`src/rtl/mc_control_fsm.sv`:
```
// Main controller for the multi-cycle RV32I datapath: a Moore FSM that drives every
// write enable and mux select, with a memory-ready stall handshake plus retire/illegal pulses.
module mc_control_fsm (
  input  logic       clk,
  input  logic       rstn,
  input  logic [6:0] opcode,
  input  logic [2:0] funct3,
  input  logic       funct7_5,
  input  logic       zero_flag,
  input  logic       mem_ready,
  output logic       pc_write,
  output logic       reg_write,
  output logic       mem_write,
  output logic       ir_write,
  output logic [1:0] result_src,
  output logic [1:0] alu_src_a,
  output logic [1:0] alu_src_b,
  output logic       adr_src,
  output logic [2:0] alu_control,
  output logic [1:0] imm_src,
  output logic       instr_retire,
  output logic       illegal_instr,
  output logic [3:0] state_dbg
);

  typedef enum logic [3:0] {
    FETCH    = 4'd0,
    DECODE   = 4'd1,
    MEMADR   = 4'd2,
    MEMREAD  = 4'd3,
    MEMWB    = 4'd4,
    MEMWRITE = 4'd5,
    EXECR    = 4'd6,
    EXECI    = 4'd7,
    ALUWB    = 4'd8,
    BRANCH   = 4'd9,
    JAL      = 4'd10
  } state_t;

  localparam logic [6:0] OP_LOAD  = 7'b0000011;
  localparam logic [6:0] OP_STORE = 7'b0100011;
  localparam logic [6:0] OP_R     = 7'b0110011;
  localparam logic [6:0] OP_I     = 7'b0010011;
  localparam logic [6:0] OP_BR    = 7'b1100011;
  localparam logic [6:0] OP_JAL   = 7'b1101111;

  localparam logic [2:0] ALU_ADD = 3'b000;
  localparam logic [2:0] ALU_SUB = 3'b001;
  localparam logic [2:0] ALU_AND = 3'b010;
  localparam logic [2:0] ALU_OR  = 3'b011;
  localparam logic [2:0] ALU_SLT = 3'b101;

  state_t     state;
  state_t     next;
  logic [2:0] alu_dec;
  logic       alu_f3_ok;
  logic       br_f3_ok;

  always_ff @(posedge clk) begin
    if (!rstn) state <= FETCH;
    else       state <= next;
  end

  // funct3 legality is checked here so DECODE can reject encodings before any side effect
  always_comb begin
    alu_f3_ok = (funct3 == 3'b000) || (funct3 == 3'b010) ||
                (funct3 == 3'b110) || (funct3 == 3'b111);
    br_f3_ok  = (funct3 == 3'b000) || (funct3 == 3'b001);
    case (funct3)
      3'b000:  alu_dec = (opcode == OP_R && funct7_5) ? ALU_SUB : ALU_ADD;
      3'b010:  alu_dec = ALU_SLT;
      3'b110:  alu_dec = ALU_OR;
      3'b111:  alu_dec = ALU_AND;
      default: alu_dec = ALU_ADD;
    endcase
  end

  always_comb begin
    case (opcode)
      OP_STORE: imm_src = 2'b01;
      OP_BR:    imm_src = 2'b10;
      OP_JAL:   imm_src = 2'b11;
      default:  imm_src = 2'b00;
    endcase
  end

  always_comb begin
    next          = FETCH;
    pc_write      = 1'b0;
    reg_write     = 1'b0;
    mem_write     = 1'b0;
    ir_write      = 1'b0;
    result_src    = 2'd0;
    alu_src_a     = 2'd0;
    alu_src_b     = 2'd0;
    adr_src       = 1'b0;
    alu_control   = ALU_ADD;
    instr_retire  = 1'b0;
    illegal_instr = 1'b0;
    state_dbg     = state;
    case (state)
      FETCH: begin
        alu_src_b  = 2'd2;
        result_src = 2'd2;
        ir_write   = mem_ready;
        pc_write   = mem_ready;
        next       = mem_ready ? DECODE : FETCH;
      end
      DECODE: begin
        alu_src_a = 2'd1;
        alu_src_b = 2'd1;
        case (opcode)
          OP_LOAD, OP_STORE: next = MEMADR;
          OP_R:   if (alu_f3_ok) next = EXECR;  else illegal_instr = 1'b1;
          OP_I:   if (alu_f3_ok) next = EXECI;  else illegal_instr = 1'b1;
          OP_BR:  if (br_f3_ok)  next = BRANCH; else illegal_instr = 1'b1;
          OP_JAL: next = JAL;
          default: illegal_instr = 1'b1;
        endcase
      end
      MEMADR: begin
        alu_src_a = 2'd2;
        alu_src_b = 2'd1;
        next      = opcode[5] ? MEMWRITE : MEMREAD;
      end
      MEMREAD: begin
        adr_src = 1'b1;
        next    = mem_ready ? MEMWB : MEMREAD;
      end
      MEMWB: begin
        result_src   = 2'd1;
        reg_write    = 1'b1;
        instr_retire = 1'b1;
      end
      MEMWRITE: begin
        adr_src      = 1'b1;
        mem_write    = 1'b1;
        instr_retire = mem_ready;
        next         = mem_ready ? FETCH : MEMWRITE;
      end
      EXECR: begin
        alu_src_a   = 2'd2;
        alu_control = alu_dec;
        next        = ALUWB;
      end
      EXECI: begin
        alu_src_a   = 2'd2;
        alu_src_b   = 2'd1;
        alu_control = alu_dec;
        next        = ALUWB;
      end
      ALUWB: begin
        reg_write    = 1'b1;
        instr_retire = 1'b1;
      end
      BRANCH: begin
        alu_src_a    = 2'd2;
        alu_control  = ALU_SUB;
        instr_retire = 1'b1;
        if (funct3 == 3'b000)      pc_write = zero_flag;
        else if (funct3 == 3'b001) pc_write = ~zero_flag;
      end
      JAL: begin
        alu_src_a = 2'd1;
        alu_src_b = 2'd2;
        pc_write  = 1'b1;
        next      = ALUWB;
      end
      default: next = FETCH;
    endcase
    // Reset aborts whatever is in flight: nothing but the immediate decode may leak out
    if (!rstn) begin
      next          = FETCH;
      pc_write      = 1'b0;
      reg_write     = 1'b0;
      mem_write     = 1'b0;
      ir_write      = 1'b0;
      result_src    = 2'd0;
      alu_src_a     = 2'd0;
      alu_src_b     = 2'd0;
      adr_src       = 1'b0;
      alu_control   = ALU_ADD;
      instr_retire  = 1'b0;
      illegal_instr = 1'b0;
      state_dbg     = 4'd0;
    end
  end

endmodule

```
`config.mk`:
```
export PLATFORM = asap7
export DESIGN_NAME = mc_control_fsm
export DESIGN_NICKNAME = d
export VERILOG_FILES = /design/src/rtl/mc_control_fsm.sv
export SDC_FILE = /design/constraint.sdc
export NUM_CORES = 1
export LEC_CHECK = 0
export ABC_AREA = 1
export BUFFER_PORTS_ARGS = -buffer_cell BUFx4_ASAP7_75t_R
export CORE_ASPECT_RATIO = 1.4
export CORE_MARGIN = 1.2
export CORE_UTILIZATION = 50
export CORNER = BC
export CTS_CLUSTER_DIAMETER = 30
export DETAILED_ROUTE_END_ITERATION = 6
export GPL_TIMING_DRIVEN = 0
export PLACE_DENSITY = 0.83
export SYNTH_ARGS = -nofsm -noshare
export SYNTH_HDL_FRONTEND = slang
export SYNTH_SLANG_ARGS = --single-unit
```
`constraint.sdc`:
```
# times in ps, capacitances in fF
create_clock -name clk -period 210 [get_ports clk]
set_input_delay 42 -clock clk [delete_from_list [all_inputs] [get_ports clk]]
set_output_delay 42 -clock clk [all_outputs]
set_load 2 [all_outputs]
```
==> impl_metrics.prom, run 1 <==
# TYPE chip_impl_metric gauge
chip_impl_metric{name="placed_cells",unit=""} 191
chip_impl_metric{name="share_seq_of_total_power",unit=""} 0.260
chip_impl_info{name="tritoncts",value="done"} 1
chip_impl_metric{name="detail-route-antenna-nets",unit=""} 0
chip_impl_metric{name="placeableCoreArea",unit="µm²"} 23.27
chip_impl_metric{name="worst_vdd_ir",unit="µV"} 3101
chip_impl_info{name="rsz_0062_raised_after_global_routing",value="true"} 1
chip_impl_metric{name="insertion_delay",unit="ps"} 25
chip_impl_metric{name="share_of_the_cycle_needed_by_the_critical_path_after_routing",unit=""} 1.008
chip_impl_metric{name="ys_types",unit=""} 24
chip_impl_metric{name="first_iter_violations",unit=""} 23
chip_impl_metric{name="pwr_density_cell",unit="nW/µm²"} 6136
chip_impl_metric{name="drc",unit=""} 0
chip_impl_metric{name="setup_violations",unit=""} 2
chip_impl_metric{name="sequential_cell_area_in_the_final_layout",unit="µm²"} 1.210
chip_impl_info{name="reg.largest.list",value="state: 4 flops"} 1
chip_impl_metric{name="layout.filler_cells",unit=""} 131
chip_impl_metric{name="worst_setup_hold_path_clk_slew",unit="ps"} 7
chip_impl_metric{name="pwr-share-clk",unit=""} 0.261
chip_impl_metric{name="final_nets",unit=""} 180
chip_impl_metric{name="first_pass_grt_wire_length",unit="µm"} 480
chip_impl_metric{name="die_width",unit="µm"} 6.560
chip_impl_info{name="timing.critical_path.to_type",value="output port"} 1
chip_impl_metric{name="hold_buffers",unit=""} 0
chip_impl_metric{name="switching_component_of_the_power",unit="mW"} 0.03981
chip_impl_metric{name="num_io_pins",unit=""} 37
chip_impl_info{name="setup.worst_path.start",value="state[2]"} 1
chip_impl_metric{name="max-slew-margin-rel",unit=""} 0.8825
chip_impl_metric{name="clock.fmax",unit="MHz"} 4726
chip_impl_metric{name="dp_hpwl",unit="µm"} 244.9
chip_impl_metric{name="drive_gt1_frac",unit=""} 0.5583
chip_impl_metric{name="rows",unit=""} 21
chip_impl_metric{name="routed-via-count",unit=""} 1110
chip_impl_metric{name="multi_input_comb_area",unit="µm²"} 10.24
chip_impl_info{name="start_kind",value="flop"} 1
chip_impl_metric{name="largest_register_ffs",unit=""} 4
chip_impl_info{name="type_of_the_setup_path_with_the_least_slack",value="reg -> out"} 1
chip_impl_metric{name="wl_per_cell",unit="µm"} 1.449
chip_impl_metric{name="height_of_the_chip",unit="µm"} 8.224
chip_impl_metric{name="p_int",unit="mW"} 0.07514
chip_impl_metric{name="placed_cell_area",unit="µm²"} 16.91
chip_impl_metric{name="timing.final.ws_setup",unit="ps"} -1.583
chip_impl_metric{name="yosys_register_bits",unit=""} 4
chip_impl_info{name="crit-reg2reg-capture",value="state[2]"} 1
chip_impl_metric{name="syn_area_per_cell",unit="µm²"} 0.1063
chip_impl_metric{name="finish.instance_area",unit="µm²"} 18.74
chip_impl_metric{name="die_area",unit="µm²"} 53.95
chip_impl_metric{name="required_time_of_the_worst_setup_path",unit="ps"} 168
chip_impl_metric{name="synthCells",unit=""} 114
chip_impl_metric{name="critical_path_arrival",unit="ps"} 170
chip_impl_info{name="hp-class",value="in -> reg"} 1
chip_impl_info{name="status",value="finished, violations left"} 1
chip_impl_metric{name="synth_area",unit="µm²"} 12.12
chip_impl_info{name="clock_tree.root_cell",value="BUFx2_ASAP7_75t_R"} 1
chip_impl_metric{name="cts.htree.levels",unit=""} 1
chip_impl_metric{name="grt_max_degree",unit=""} 11
chip_impl_metric{name="finalHoldViolCount",unit=""} 0
chip_impl_metric{name="critPathMaxFanout",unit=""} 4
chip_impl_info{name="worst_setup_path_endpoint",value="pc_write"} 1
chip_impl_metric{name="net_count_of_the_mapped_netlist",unit=""} 129
chip_impl_info{name="top_register",value="state"} 1
chip_impl_metric{name="detailedRoute.firstPassIterationCount",unit=""} 3
chip_impl_metric{name="antenna-diode-count",unit=""} 0
chip_impl_metric{name="totalWireLength",unit="µm"} 297
chip_impl_metric{name="power.leakage",unit="nW"} 14.22
chip_impl_info{name="failed_checks",value="negative setup slack"} 1
chip_impl_metric{name="utilization",unit=""} 0.8051
chip_impl_info{name="worstReg2RegStart",value="state[2]"} 1
chip_impl_metric{name="worst_r2r_path_depth",unit=""} 7
chip_impl_metric{name="rrSetupSlack",unit="ps"} 48
chip_impl_metric{name="dp_slack",unit="ps"} -4.335
chip_impl_metric{name="max_slew.worst_pin.slew",unit="ps"} 37.61
chip_impl_metric{name="sink_count_of_the_clock_tree",unit=""} 4
chip_impl_metric{name="global_route.usage.total",unit=""} 0.06789
chip_impl_metric{name="cts_buffer_depth",unit=""} 2
chip_impl_metric{name="grt_pass1_vias",unit=""} 1119
chip_impl_metric{name="switching_share",unit=""} 0.3463
chip_impl_metric{name="start_util",unit=""} 0.5207
chip_impl_metric{name="place.gp.congestion",unit=""} 0.4978
chip_impl_metric{name="p_comb_frac",unit=""} 0.479
chip_impl_metric{name="portbufs",unit=""} 35
chip_impl_metric{name="post_layout_nonfiller_instances",unit=""} 205
chip_impl_metric{name="yosys_warnings",unit=""} 1
chip_impl_metric{name="register_area_share_after_synthesis",unit=""} 0.09627
chip_impl_metric{name="clk_skew",unit="ps"} 1.248
chip_impl_metric{name="timing.final.crit_period",unit="ps"} 211.6
chip_impl_metric{name="layout-area-overhead-vs-synth",unit="%"} 54.63
chip_impl_metric{name="detail_route.vias_per_cell",unit=""} 5.415
chip_impl_metric{name="final_max_slew_viol_count",unit=""} 0
chip_impl_metric{name="max_cap_violations",unit=""} 0
chip_impl_metric{name="cts-buffers-inserted",unit=""} 3
chip_impl_metric{name="grt.overflow.total",unit=""} 0
[per-stage QoR]
step | power [mW] | hold WS, ps | setup TNS, ps
after floorplan | 0.06265 | 50.10 | 0
after global placement | 0.08219 | 72.19 | -1.790
after detailed placement | 0.08272 | 72.98 | -4.335
after CTS | 0.1144 | 48.28 | -2.011
after global routing | 0.1190 | 49.55 | -19.02
final | 0.1150 | 47.95 | -1.785
[how the worst min path moves through the flow]
| stage | start | end | slack [ps] | depth (start not counted) |
|---|---|---|---|---|
| floorplan | opcode[5] | state[2] | 50 | 2 |
| global placement | mem_ready | state[1] | 72 | 4 |
| detailed placement | mem_ready | state[1] | 73 | 4 |
| CTS | mem_ready | state[1] | 48 | 4 |
| global route | opcode[5] | state[2] | 50 | 3 |
| finish | mem_ready | state[1] | 48 | 4 |
[synth_stat cells]
cell,n,share of area
AND2x2_ASAP7_75t_R,7,0.051
NOR2x2_ASAP7_75t_R,3,0.036
NAND2x1_ASAP7_75t_R,14,0.10
INVx3_ASAP7_75t_R,1,0.0060
AND3x1_ASAP7_75t_R,11,0.079
DFFHQNx1_ASAP7_75t_R,4,0.096
OAI21x1_ASAP7_75t_R,5,0.048
AND4x1_ASAP7_75t_R,1,0.0084
INVx2_ASAP7_75t_R,4,0.019
AOI211x1_ASAP7_75t_R,1,0.014
OA21x2_ASAP7_75t_R,6,0.051
XOR2x2_ASAP7_75t_R,1,0.013
NAND2x2_ASAP7_75t_R,3,0.036
NAND3x1_ASAP7_75t_R,3,0.040
BUFx2_ASAP7_75t_R,2,0.012
NOR3x1_ASAP7_75t_R,3,0.040
NOR2x1_ASAP7_75t_R,15,0.11
NAND3x2_ASAP7_75t_R,1,0.024
INVx1_ASAP7_75t_R,8,0.029
BUFx6f_ASAP7_75t_R,1,0.012
AOI21x1_ASAP7_75t_R,9,0.087
AND2x4_ASAP7_75t_R,2,0.024
AO21x1_ASAP7_75t_R,7,0.051
INVx4_ASAP7_75t_R,2,0.014
[worst max-delay path: stages (launching register included)]
cell and delay, ps:
DFFHQNx2_ASAP7_75t_R 50, NAND2x2_ASAP7_75t_R 20, INVx4_ASAP7_75t_R 9, AND3x4_ASAP7_75t_R 18
AO21x1_ASAP7_75t_R 17, OA21x2_ASAP7_75t_R 18, BUFx6f_ASAP7_75t_R 12
[placed cells by master (no fill, tap or decap)]
cell                  count
AND4x1_ASAP7_75t_R        1
BUFx4f_ASAP7_75t_R        3
AOI211x1_ASAP7_75t_R      1
AO21x1_ASAP7_75t_R        7
INVx3_ASAP7_75t_R         2
AND3x1_ASAP7_75t_R       10
INVx2_ASAP7_75t_R         4
AOI21x1_ASAP7_75t_R       9
NOR2x1_ASAP7_75t_R       13
BUFx4_ASAP7_75t_R        32
XOR2x2_ASAP7_75t_R        1
NAND3x1_ASAP7_75t_R       3
NAND2x2_ASAP7_75t_R       5
NAND3x2_ASAP7_75t_R       1
INVx1_ASAP7_75t_R         7
OA21x2_ASAP7_75t_R        6
BUFx6f_ASAP7_75t_R        3
AND3x4_ASAP7_75t_R        1
AND2x2_ASAP7_75t_R        6
NOR2x2_ASAP7_75t_R        5
BUFx3_ASAP7_75t_R         9
OAI21x1_ASAP7_75t_R       5
BUFx2_ASAP7_75t_R         5
INVx4_ASAP7_75t_R         2
AND2x4_ASAP7_75t_R        3
NAND2x1_ASAP7_75t_R      12
DFFHQNx1_ASAP7_75t_R      1
DFFHQNx2_ASAP7_75t_R      3
NOR3x1_ASAP7_75t_R        3
[power by group through the flow]
| stage | clock (mW) | combinational, mW | sequential, mW |
|---|---|---|---|
| 6_report | 0.0300 | 0.0550 | 0.0299 |
| 5_1_grt | 0.0319 | 0.0572 | 0.0299 |
| 4_1_cts | 0.0300 | 0.0545 | 0.0299 |
| 3_5_place_dp | 0 | 0.0522 | 0.0305 |
| 3_3_place_gp | 0 | 0.0517 | 0.0305 |
| 2_1_floorplan | 0 | 0.0322 | 0.0305 |
[layout make-up]
class,count,share of cell area
multi-input cells,92,0.5463
repair buffers,46,0.2506
clock buffers,3,0.01167
plain buffers,3,0.01556
flip-flops and latches,4,0.06459
well taps,42,0.06537
inverters,15,0.04591
[logic make-up (layout without fill, tap and decap cells)]
kind of cell | count (synthesis) | after routing | synth area share
compound gates | 28 | 28 | 0.2503
xor+xnor | 1 | 1 | 0.01324
buf+inv | 18 | 67 | 0.09266
flops | 4 | 4 | 0.09627
simple gates | 63 | 63 | 0.5475
[timing repair]
| item | 4_1_cts | 5_1_grt |
|---|---|---|
| endpoints found under the setup margin | 7 | 9 |
| pin swaps | 4 | 2 |
| setup buffers | 9 | 2 |
| resized for setup | 8 | 8 |
[per-layer routing]
layer  track usage  up-vias  wire length [µm]
M2          0.1146      566                91
M6               0        0                 0
M3          0.1609       58               167
M4         0.02289       16                22
M7               0        -                 0
M5         0.02749        0                15
M1               -      470                 -
(Power assumes the default switching activity.)
==> inputs of run 2 (changes only) <==
- CELL_PAD_IN_SITES_DETAIL_PLACEMENT: not set -> 0
- CELL_PAD_IN_SITES_GLOBAL_PLACEMENT: not set -> 2
- CORE_UTILIZATION: 50 -> 28
- GPL_TIMING_DRIVEN: 0 -> not set
- PLACE_DENSITY: 0.83 -> 0.82
==> impl_metrics.prom, run 2 (same netlist as run 1, synthesis figures left out) <==
# TYPE chip_impl_metric gauge
chip_impl_metric{name="routed-via-count",unit=""} 1160
chip_impl_metric{name="drc",unit=""} 0
chip_impl_metric{name="start_util",unit=""} 0.2910
chip_impl_metric{name="detailedRoute.firstPassIterationCount",unit=""} 1
chip_impl_metric{name="grt_pass1_vias",unit=""} 1227
chip_impl_metric{name="worst_path_largest_cell_delay",unit="ps"} 47
chip_impl_info{name="tritoncts",value="done"} 1
chip_impl_info{name="most-common-layout-cells",value="34 x BUFx4_ASAP7_75t_R, 20 x BUFx3_ASAP7_75t_R, 14 x NOR2x1_ASAP7_75t_R, 12 x NAND2x1_ASAP7_75t_R, 10 x AND3x1_ASAP7_75t_R"} 1
chip_impl_metric{name="first_iter_violations",unit=""} 0
chip_impl_metric{name="rows",unit=""} 28
chip_impl_metric{name="clk_skew",unit="ps"} 0.6942
chip_impl_metric{name="detail-route-antenna-nets",unit=""} 0
chip_impl_info{name="clock_tree.root_cell",value="BUFx2_ASAP7_75t_R"} 1
chip_impl_metric{name="height_of_the_chip",unit="µm"} 10.18
chip_impl_metric{name="cts-buffers-inserted",unit=""} 3
chip_impl_metric{name="die_width",unit="µm"} 7.959
chip_impl_metric{name="fin_worst_hold_slack",unit="ps"} 48.85
chip_impl_metric{name="antenna-diode-count",unit=""} 0
chip_impl_metric{name="share_of_the_cycle_needed_by_the_critical_path_after_routing",unit=""} 0.9909
chip_impl_metric{name="total_power",unit="mW"} 0.1190
chip_impl_info{name="rsz_0062_raised_after_global_routing",value="true"} 1
chip_impl_metric{name="max_slew.worst_pin.slew",unit="ps"} 37.35
chip_impl_info{name="slowest_stage",value="DFFHQNx2_ASAP7_75t_R"} 1
chip_impl_metric{name="largest_register_ffs",unit=""} 4
chip_impl_metric{name="utilization",unit=""} 0.4751
chip_impl_metric{name="drive_gt1_frac",unit=""} 0.5731
chip_impl_metric{name="dp_hpwl",unit="µm"} 269
chip_impl_metric{name="grt_max_degree",unit=""} 13
chip_impl_metric{name="wl_per_cell",unit="µm"} 1.357
chip_impl_info{name="status",value="completed"} 1
chip_impl_info{name="critical-path-top-cell-by-count",value="AO21x1_ASAP7_75t_R"} 1
chip_impl_info{name="layout_commonest_cell",value="BUFx4_ASAP7_75t_R"} 1
chip_impl_metric{name="placeableCoreArea",unit="µm²"} 41.64
chip_impl_metric{name="grt.overflow.total",unit=""} 0
chip_impl_metric{name="die_area",unit="µm²"} 81.05
chip_impl_metric{name="cts.htree.levels",unit=""} 1
chip_impl_metric{name="critical_path_arrival",unit="ps"} 166
chip_impl_metric{name="critPathMaxFanout",unit=""} 5
chip_impl_metric{name="max-slew-margin-rel",unit=""} 0.8833
chip_impl_metric{name="portbufs",unit=""} 36
chip_impl_metric{name="num_io_pins",unit=""} 37
chip_impl_info{name="cp_top_family",value="flip-flops"} 1
chip_impl_metric{name="finalHoldViolCount",unit=""} 0
chip_impl_metric{name="final_max_slew_viol_count",unit=""} 0
chip_impl_info{name="start_kind",value="flop"} 1
chip_impl_metric{name="timing.critical_path.buf_inv",unit=""} 3
chip_impl_info{name="top_register",value="state"} 1
chip_impl_metric{name="totalWireLength",unit="µm"} 308
chip_impl_info{name="type_of_the_setup_path_with_the_least_slack",value="reg -> out"} 1
chip_impl_metric{name="place.gp.congestion",unit=""} 0.4574
chip_impl_metric{name="cts_buffer_depth",unit=""} 2
chip_impl_info{name="reg.largest.list",value="state: 4 flops"} 1
chip_impl_metric{name="worst_vdd_ir",unit="µV"} 2140
chip_impl_metric{name="sink_count_of_the_clock_tree",unit=""} 4
chip_impl_info{name="timing.critical_path.to_type",value="output port"} 1
chip_impl_metric{name="post_layout_nonfiller_instances",unit=""} 227
chip_impl_metric{name="final_nets",unit=""} 188
chip_impl_metric{name="pwr_density_cell",unit="nW/µm²"} 6015
chip_impl_metric{name="max_cap_violations",unit=""} 0
chip_impl_metric{name="setup_violations",unit=""} 0
chip_impl_info{name="cell_chain_of_the_critical_path",value="BUFx3 -> AND2x4 -> NAND2x2 -> INVx1 -> AO21x1 -> AO21x1 -> BUFx4f"} 1
chip_impl_metric{name="layout-area-overhead-vs-synth",unit="%"} 63.30
chip_impl_metric{name="insertion_delay",unit="ps"} 25
chip_impl_metric{name="detail_route.vias_per_cell",unit=""} 5.110
chip_impl_metric{name="timing.final.crit_period",unit="ps"} 208.1
chip_impl_metric{name="clock.fmax",unit="MHz"} 4806
chip_impl_metric{name="global_route.usage.total",unit=""} 0.04872
chip_impl_info{name="hp-class",value="in -> reg"} 1
chip_impl_metric{name="power.leakage",unit="nW"} 15.00
chip_impl_metric{name="placed_cells",unit=""} 213
chip_impl_metric{name="first_pass_grt_wire_length",unit="µm"} 505
chip_impl_metric{name="required_time_of_the_worst_setup_path",unit="ps"} 168
chip_impl_metric{name="worst_setup_hold_path_clk_slew",unit="ps"} 7
-- run 2: repair_timing --
action | 4_1_cts | 5_1_grt
setup buffers | 10 | 1
pin swaps | 5 | 3
setup endpoints to repair | 6 | 7
hold buffers | 0 | 0
gates resized for setup | 10 | 4
-- run 2: layout make-up --
class | instances | area [µm²]
Fill cell | 240 | 21.86
Multi-Input combinational cell | 92 | 10.24
Timing Repair Buffer | 57 | 5.628
Tap cell | 56 | 1.633
Sequential cell | 4 | 1.225
Inverter | 15 | 0.8456
Clock buffer | 3 | 0.2187
-- run 2: per-layer routing --
metal	vias to the layer above	global-route usage	wire [µm]
M7	-	0	0
M6	0	0	0
M5	0	0.01724	11
M4	25	0.01277	19
M3	47	0.1226	183
M2	601	0.07757	93
M1	487	-	-
-- run 2: final timing paths --
path | startpoint | to | slack, ps | cells past startpoint
worst min register to register | state[2] | state[3] | 92 | 5
worst min-delay path | opcode[5] | state[2] | 49 | 3
worst max register to register | state[2] | state[3] | 42 | 8
worst max-delay path | state[3] | instr_retire | 2 | 7
-- run 2: worst min-delay path, stage by stage --
cell                  delay [ps]
BUFx4_ASAP7_75t_R             18
AOI211x1_ASAP7_75t_R          12
AOI21x1_ASAP7_75t_R            8
-- run 2: metrics by stage --
| stage | instance area, µm² | TNS [ps] | setup slack [ps] |
|---|---|---|---|
| after detailed placement | 18.01 | 0 | 4.200 |
| after CTS | 19.54 | 0 | 1.594 |
| after global routing | 19.79 | -7.480 | -3.078 |
| after global placement | 18.01 | 0 | 5.120 |
| final | 19.79 | 0 | 1.908 |
| after floorplan | 12.12 | 0 | 33.07 |
-- run 2: report_power, final --
group	switching [mW]	internal (mW)
clock network	0.0110	0.0188
logic	0.0286	0.0295
registers	0.00124	0.0298
total	0.0409	0.0781
==> inputs of run 3 (changes only) <==
- CORE_UTILIZATION: 28 -> 26
- GPL_TIMING_DRIVEN: not set -> 0
- PLACE_DENSITY: 0.82 -> 0.8
- clock period: 210 -> 169 ps (I/O delays scaled with it)
==> impl_metrics.prom, run 3 (same netlist as run 1, synthesis figures left out) <==
# TYPE chip_impl_metric gauge
chip_impl_metric{name="max_cap_violations",unit=""} 0
chip_impl_info{name="type_of_the_setup_path_with_the_least_slack",value="reg -> out"} 1
chip_impl_metric{name="hold_buffers",unit=""} 0
chip_impl_metric{name="die_width",unit="µm"} 8.169
chip_impl_metric{name="routed-wl-m3",unit="µm"} 194
chip_impl_info{name="layout_commonest_cell",value="BUFx6f_ASAP7_75t_R"} 1
chip_impl_metric{name="rows",unit=""} 29
chip_impl_metric{name="totalWireLength",unit="µm"} 331
chip_impl_info{name="top_layer",value="M5"} 1
chip_impl_metric{name="placed_cells",unit=""} 207
chip_impl_metric{name="clock.fmax",unit="MHz"} 4791
chip_impl_metric{name="antenna-diode-count",unit=""} 0
chip_impl_metric{name="finalHoldViolCount",unit=""} 0
chip_impl_info{name="clock_tree.root_cell",value="BUFx2_ASAP7_75t_R"} 1
chip_impl_info{name="tritoncts",value="done"} 1
chip_impl_metric{name="insertion_delay",unit="ps"} 25
chip_impl_metric{name="setup_violations",unit=""} 16
chip_impl_info{name="slowest_stage",value="DFFHQNx2_ASAP7_75t_R"} 1
chip_impl_metric{name="detailedRoute.firstPassIterationCount",unit=""} 2
chip_impl_info{name="status",value="finished, violations left"} 1
chip_impl_info{name="cp_top_family",value="flip-flops"} 1
chip_impl_metric{name="total_power",unit="mW"} 0.1596
chip_impl_metric{name="max-slew-margin-rel",unit=""} 0.8840
chip_impl_metric{name="wl_per_cell",unit="µm"} 1.391
chip_impl_metric{name="first_iter_violations",unit=""} 8
chip_impl_metric{name="clk_skew",unit="ps"} 0.6630
chip_impl_metric{name="dp_hpwl",unit="µm"} 259.7
chip_impl_info{name="critical-path-top-cell-by-count",value="BUFx6f_ASAP7_75t_R"} 1
chip_impl_metric{name="placeableCoreArea",unit="µm²"} 44.82
chip_impl_metric{name="max_slew.worst_pin.slew",unit="ps"} 37.13
chip_impl_metric{name="grt_max_degree",unit=""} 11
chip_impl_metric{name="power.leakage",unit="nW"} 18.87
chip_impl_metric{name="portbufs",unit=""} 35
chip_impl_metric{name="cts-buffers-inserted",unit=""} 3
chip_impl_metric{name="worst_vdd_ir",unit="µV"} 3071
chip_impl_metric{name="share_of_the_cycle_needed_by_the_critical_path_after_routing",unit=""} 1.235
chip_impl_info{name="top_register",value="state"} 1
chip_impl_metric{name="routed-via-count",unit=""} 1153
chip_impl_metric{name="pwr_density_cell",unit="nW/µm²"} 7065
chip_impl_metric{name="placed_cell_area",unit="µm²"} 17.38
chip_impl_metric{name="detail-route-antenna-nets",unit=""} 0
chip_impl_metric{name="timing.critical_path.buf_inv",unit=""} 3
chip_impl_metric{name="cts_buffer_depth",unit=""} 2
chip_impl_metric{name="first_pass_grt_wire_length",unit="µm"} 523
chip_impl_info{name="reg.largest.list",value="state: 4 flops"} 1
chip_impl_metric{name="num_io_pins",unit=""} 37
chip_impl_metric{name="detail_route.vias_per_cell",unit=""} 4.845
chip_impl_metric{name="m4WireLength",unit="µm"} 19
chip_impl_metric{name="grt_pass1_vias",unit=""} 1221
chip_impl_metric{name="setup_tns",unit="ps"} -408.7
chip_impl_metric{name="cts.htree.levels",unit=""} 1
chip_impl_metric{name="start_util",unit=""} 0.2703
chip_impl_metric{name="critical_path_arrival",unit="ps"} 175
chip_impl_metric{name="utilization",unit=""} 0.5039
chip_impl_metric{name="sink_count_of_the_clock_tree",unit=""} 4
chip_impl_metric{name="die_area",unit="µm²"} 85.59
chip_impl_info{name="start_kind",value="flop"} 1
chip_impl_metric{name="global_route.usage.total",unit=""} 0.04593
chip_impl_metric{name="final_nets",unit=""} 197
chip_impl_info{name="cell_chain_of_the_critical_path",value="BUFx6f -> NAND2x2 -> INVx4 -> AND3x4 -> AO21x1 -> OA21x2 -> BUFx6f"} 1
chip_impl_metric{name="layout.filler_cells",unit=""} 259
chip_impl_metric{name="layout-area-overhead-vs-synth",unit="%"} 86.40
chip_impl_metric{name="final_max_slew_viol_count",unit=""} 0
chip_impl_metric{name="required_time_of_the_worst_setup_path",unit="ps"} 135
chip_impl_metric{name="post_layout_nonfiller_instances",unit=""} 238
chip_impl_metric{name="worst_path_largest_cell_delay",unit="ps"} 46
chip_impl_info{name="rsz_0062_raised_after_global_routing",value="true"} 1
chip_impl_metric{name="timing.final.ws_setup",unit="ps"} -39.73
chip_impl_metric{name="height_of_the_chip",unit="µm"} 10.48
chip_impl_info{name="failed_checks",value="negative setup slack"} 1
chip_impl_metric{name="drt-m2-wl",unit="µm"} 102
chip_impl_metric{name="critPathMaxFanout",unit=""} 4
chip_impl_metric{name="grt.overflow.total",unit=""} 0
chip_impl_metric{name="largest_register_ffs",unit=""} 4
chip_impl_info{name="timing.critical_path.to_type",value="output port"} 1
chip_impl_metric{name="drive_gt1_frac",unit=""} 0.6500
chip_impl_info{name="most-common-layout-cells",value="20 x BUFx6f_ASAP7_75t_R, 18 x BUFx3_ASAP7_75t_R, 13 x BUFx4f_ASAP7_75t_R, 12 x BUFx4_ASAP7_75t_R, 11 x NOR2x1_ASAP7_75t_R"} 1
chip_impl_metric{name="place.gp.congestion",unit=""} 0.4504
chip_impl_metric{name="drc",unit=""} 0
chip_impl_info{name="hp-class",value="in -> reg"} 1
chip_impl_metric{name="worst_setup_hold_path_clk_slew",unit="ps"} 7
chip_impl_metric{name="finish.instance_area",unit="µm²"} 22.58
chip_impl_metric{name="timing.final.crit_period",unit="ps"} 208.7
run 3: metal layers:
metal | up-vias | global-route usage
M1 | 504 | -
M2 | 569 | 0.08032
M3 | 61 | 0.1131
M4 | 19 | 0.009100
M5 | 0 | 0.01614
M6 | 0 | 0
M7 | - | 0
run 3: timing repair:
| item | CTS | global route |
|---|---|---|
| pin swaps | 16 | 14 |
| setup buffers | 20 | 9 |
| endpoints found under the setup margin | 18 | 22 |
| resized for setup | 53 | 23 |
run 3: worst paths after layout:
path | depth (start not counted) | startpoint | slack [ps] | endpoint
worst max-delay path | 7 | state[2] | -40 | pc_write
worst min-delay path | 3 | opcode[5] | 34 | state[2]
worst max register to register | 9 | state[2] | 0.07 | state[3]
worst min register to register | 5 | state[2] | 90 | state[3]
run 3: worst register-to-register path: cells and delay by family (launching register included):
kind / cells / stage delay, ps
AOI/OAI and AO/OA: 1 / 9
buffers and inverters: 4 / 52
DFF: 1 / 45
and+or+nand+nor: 4 / 51
run 3: through the flow:
step,setup slack [ps],hold slack (ps)
6_report,-39.73,33.83
5_1_grt,-43.05,35.91
4_1_cts,-39.20,39.94
3_5_place_dp,-28.87,64.36
3_3_place_gp,-28.83,64.81
2_1_floorplan,0.2687,41.90
run 3: area by class of cell:
type	count	area [µm²]	share of cell area
flip-flops and latches	4	1.210	0.05358
multi-input cells	92	10.89	0.4822
clock buffers	3	0.2187	0.009684
repair buffers	63	7.348	0.3254
well taps	58	1.691	0.07489
inverters	15	0.9331	0.04132
plain buffers	3	0.2916	0.01291
run 3: power by group:
group / internal, mW / total [mW] / switching (mW)
registers: 0.0368 / 0.0372 / 0.000406
logic: 0.0449 / 0.0856 / 0.0407
clock network: 0.0233 / 0.0368 / 0.0134
total: 0.105 / 0.160 / 0.0545
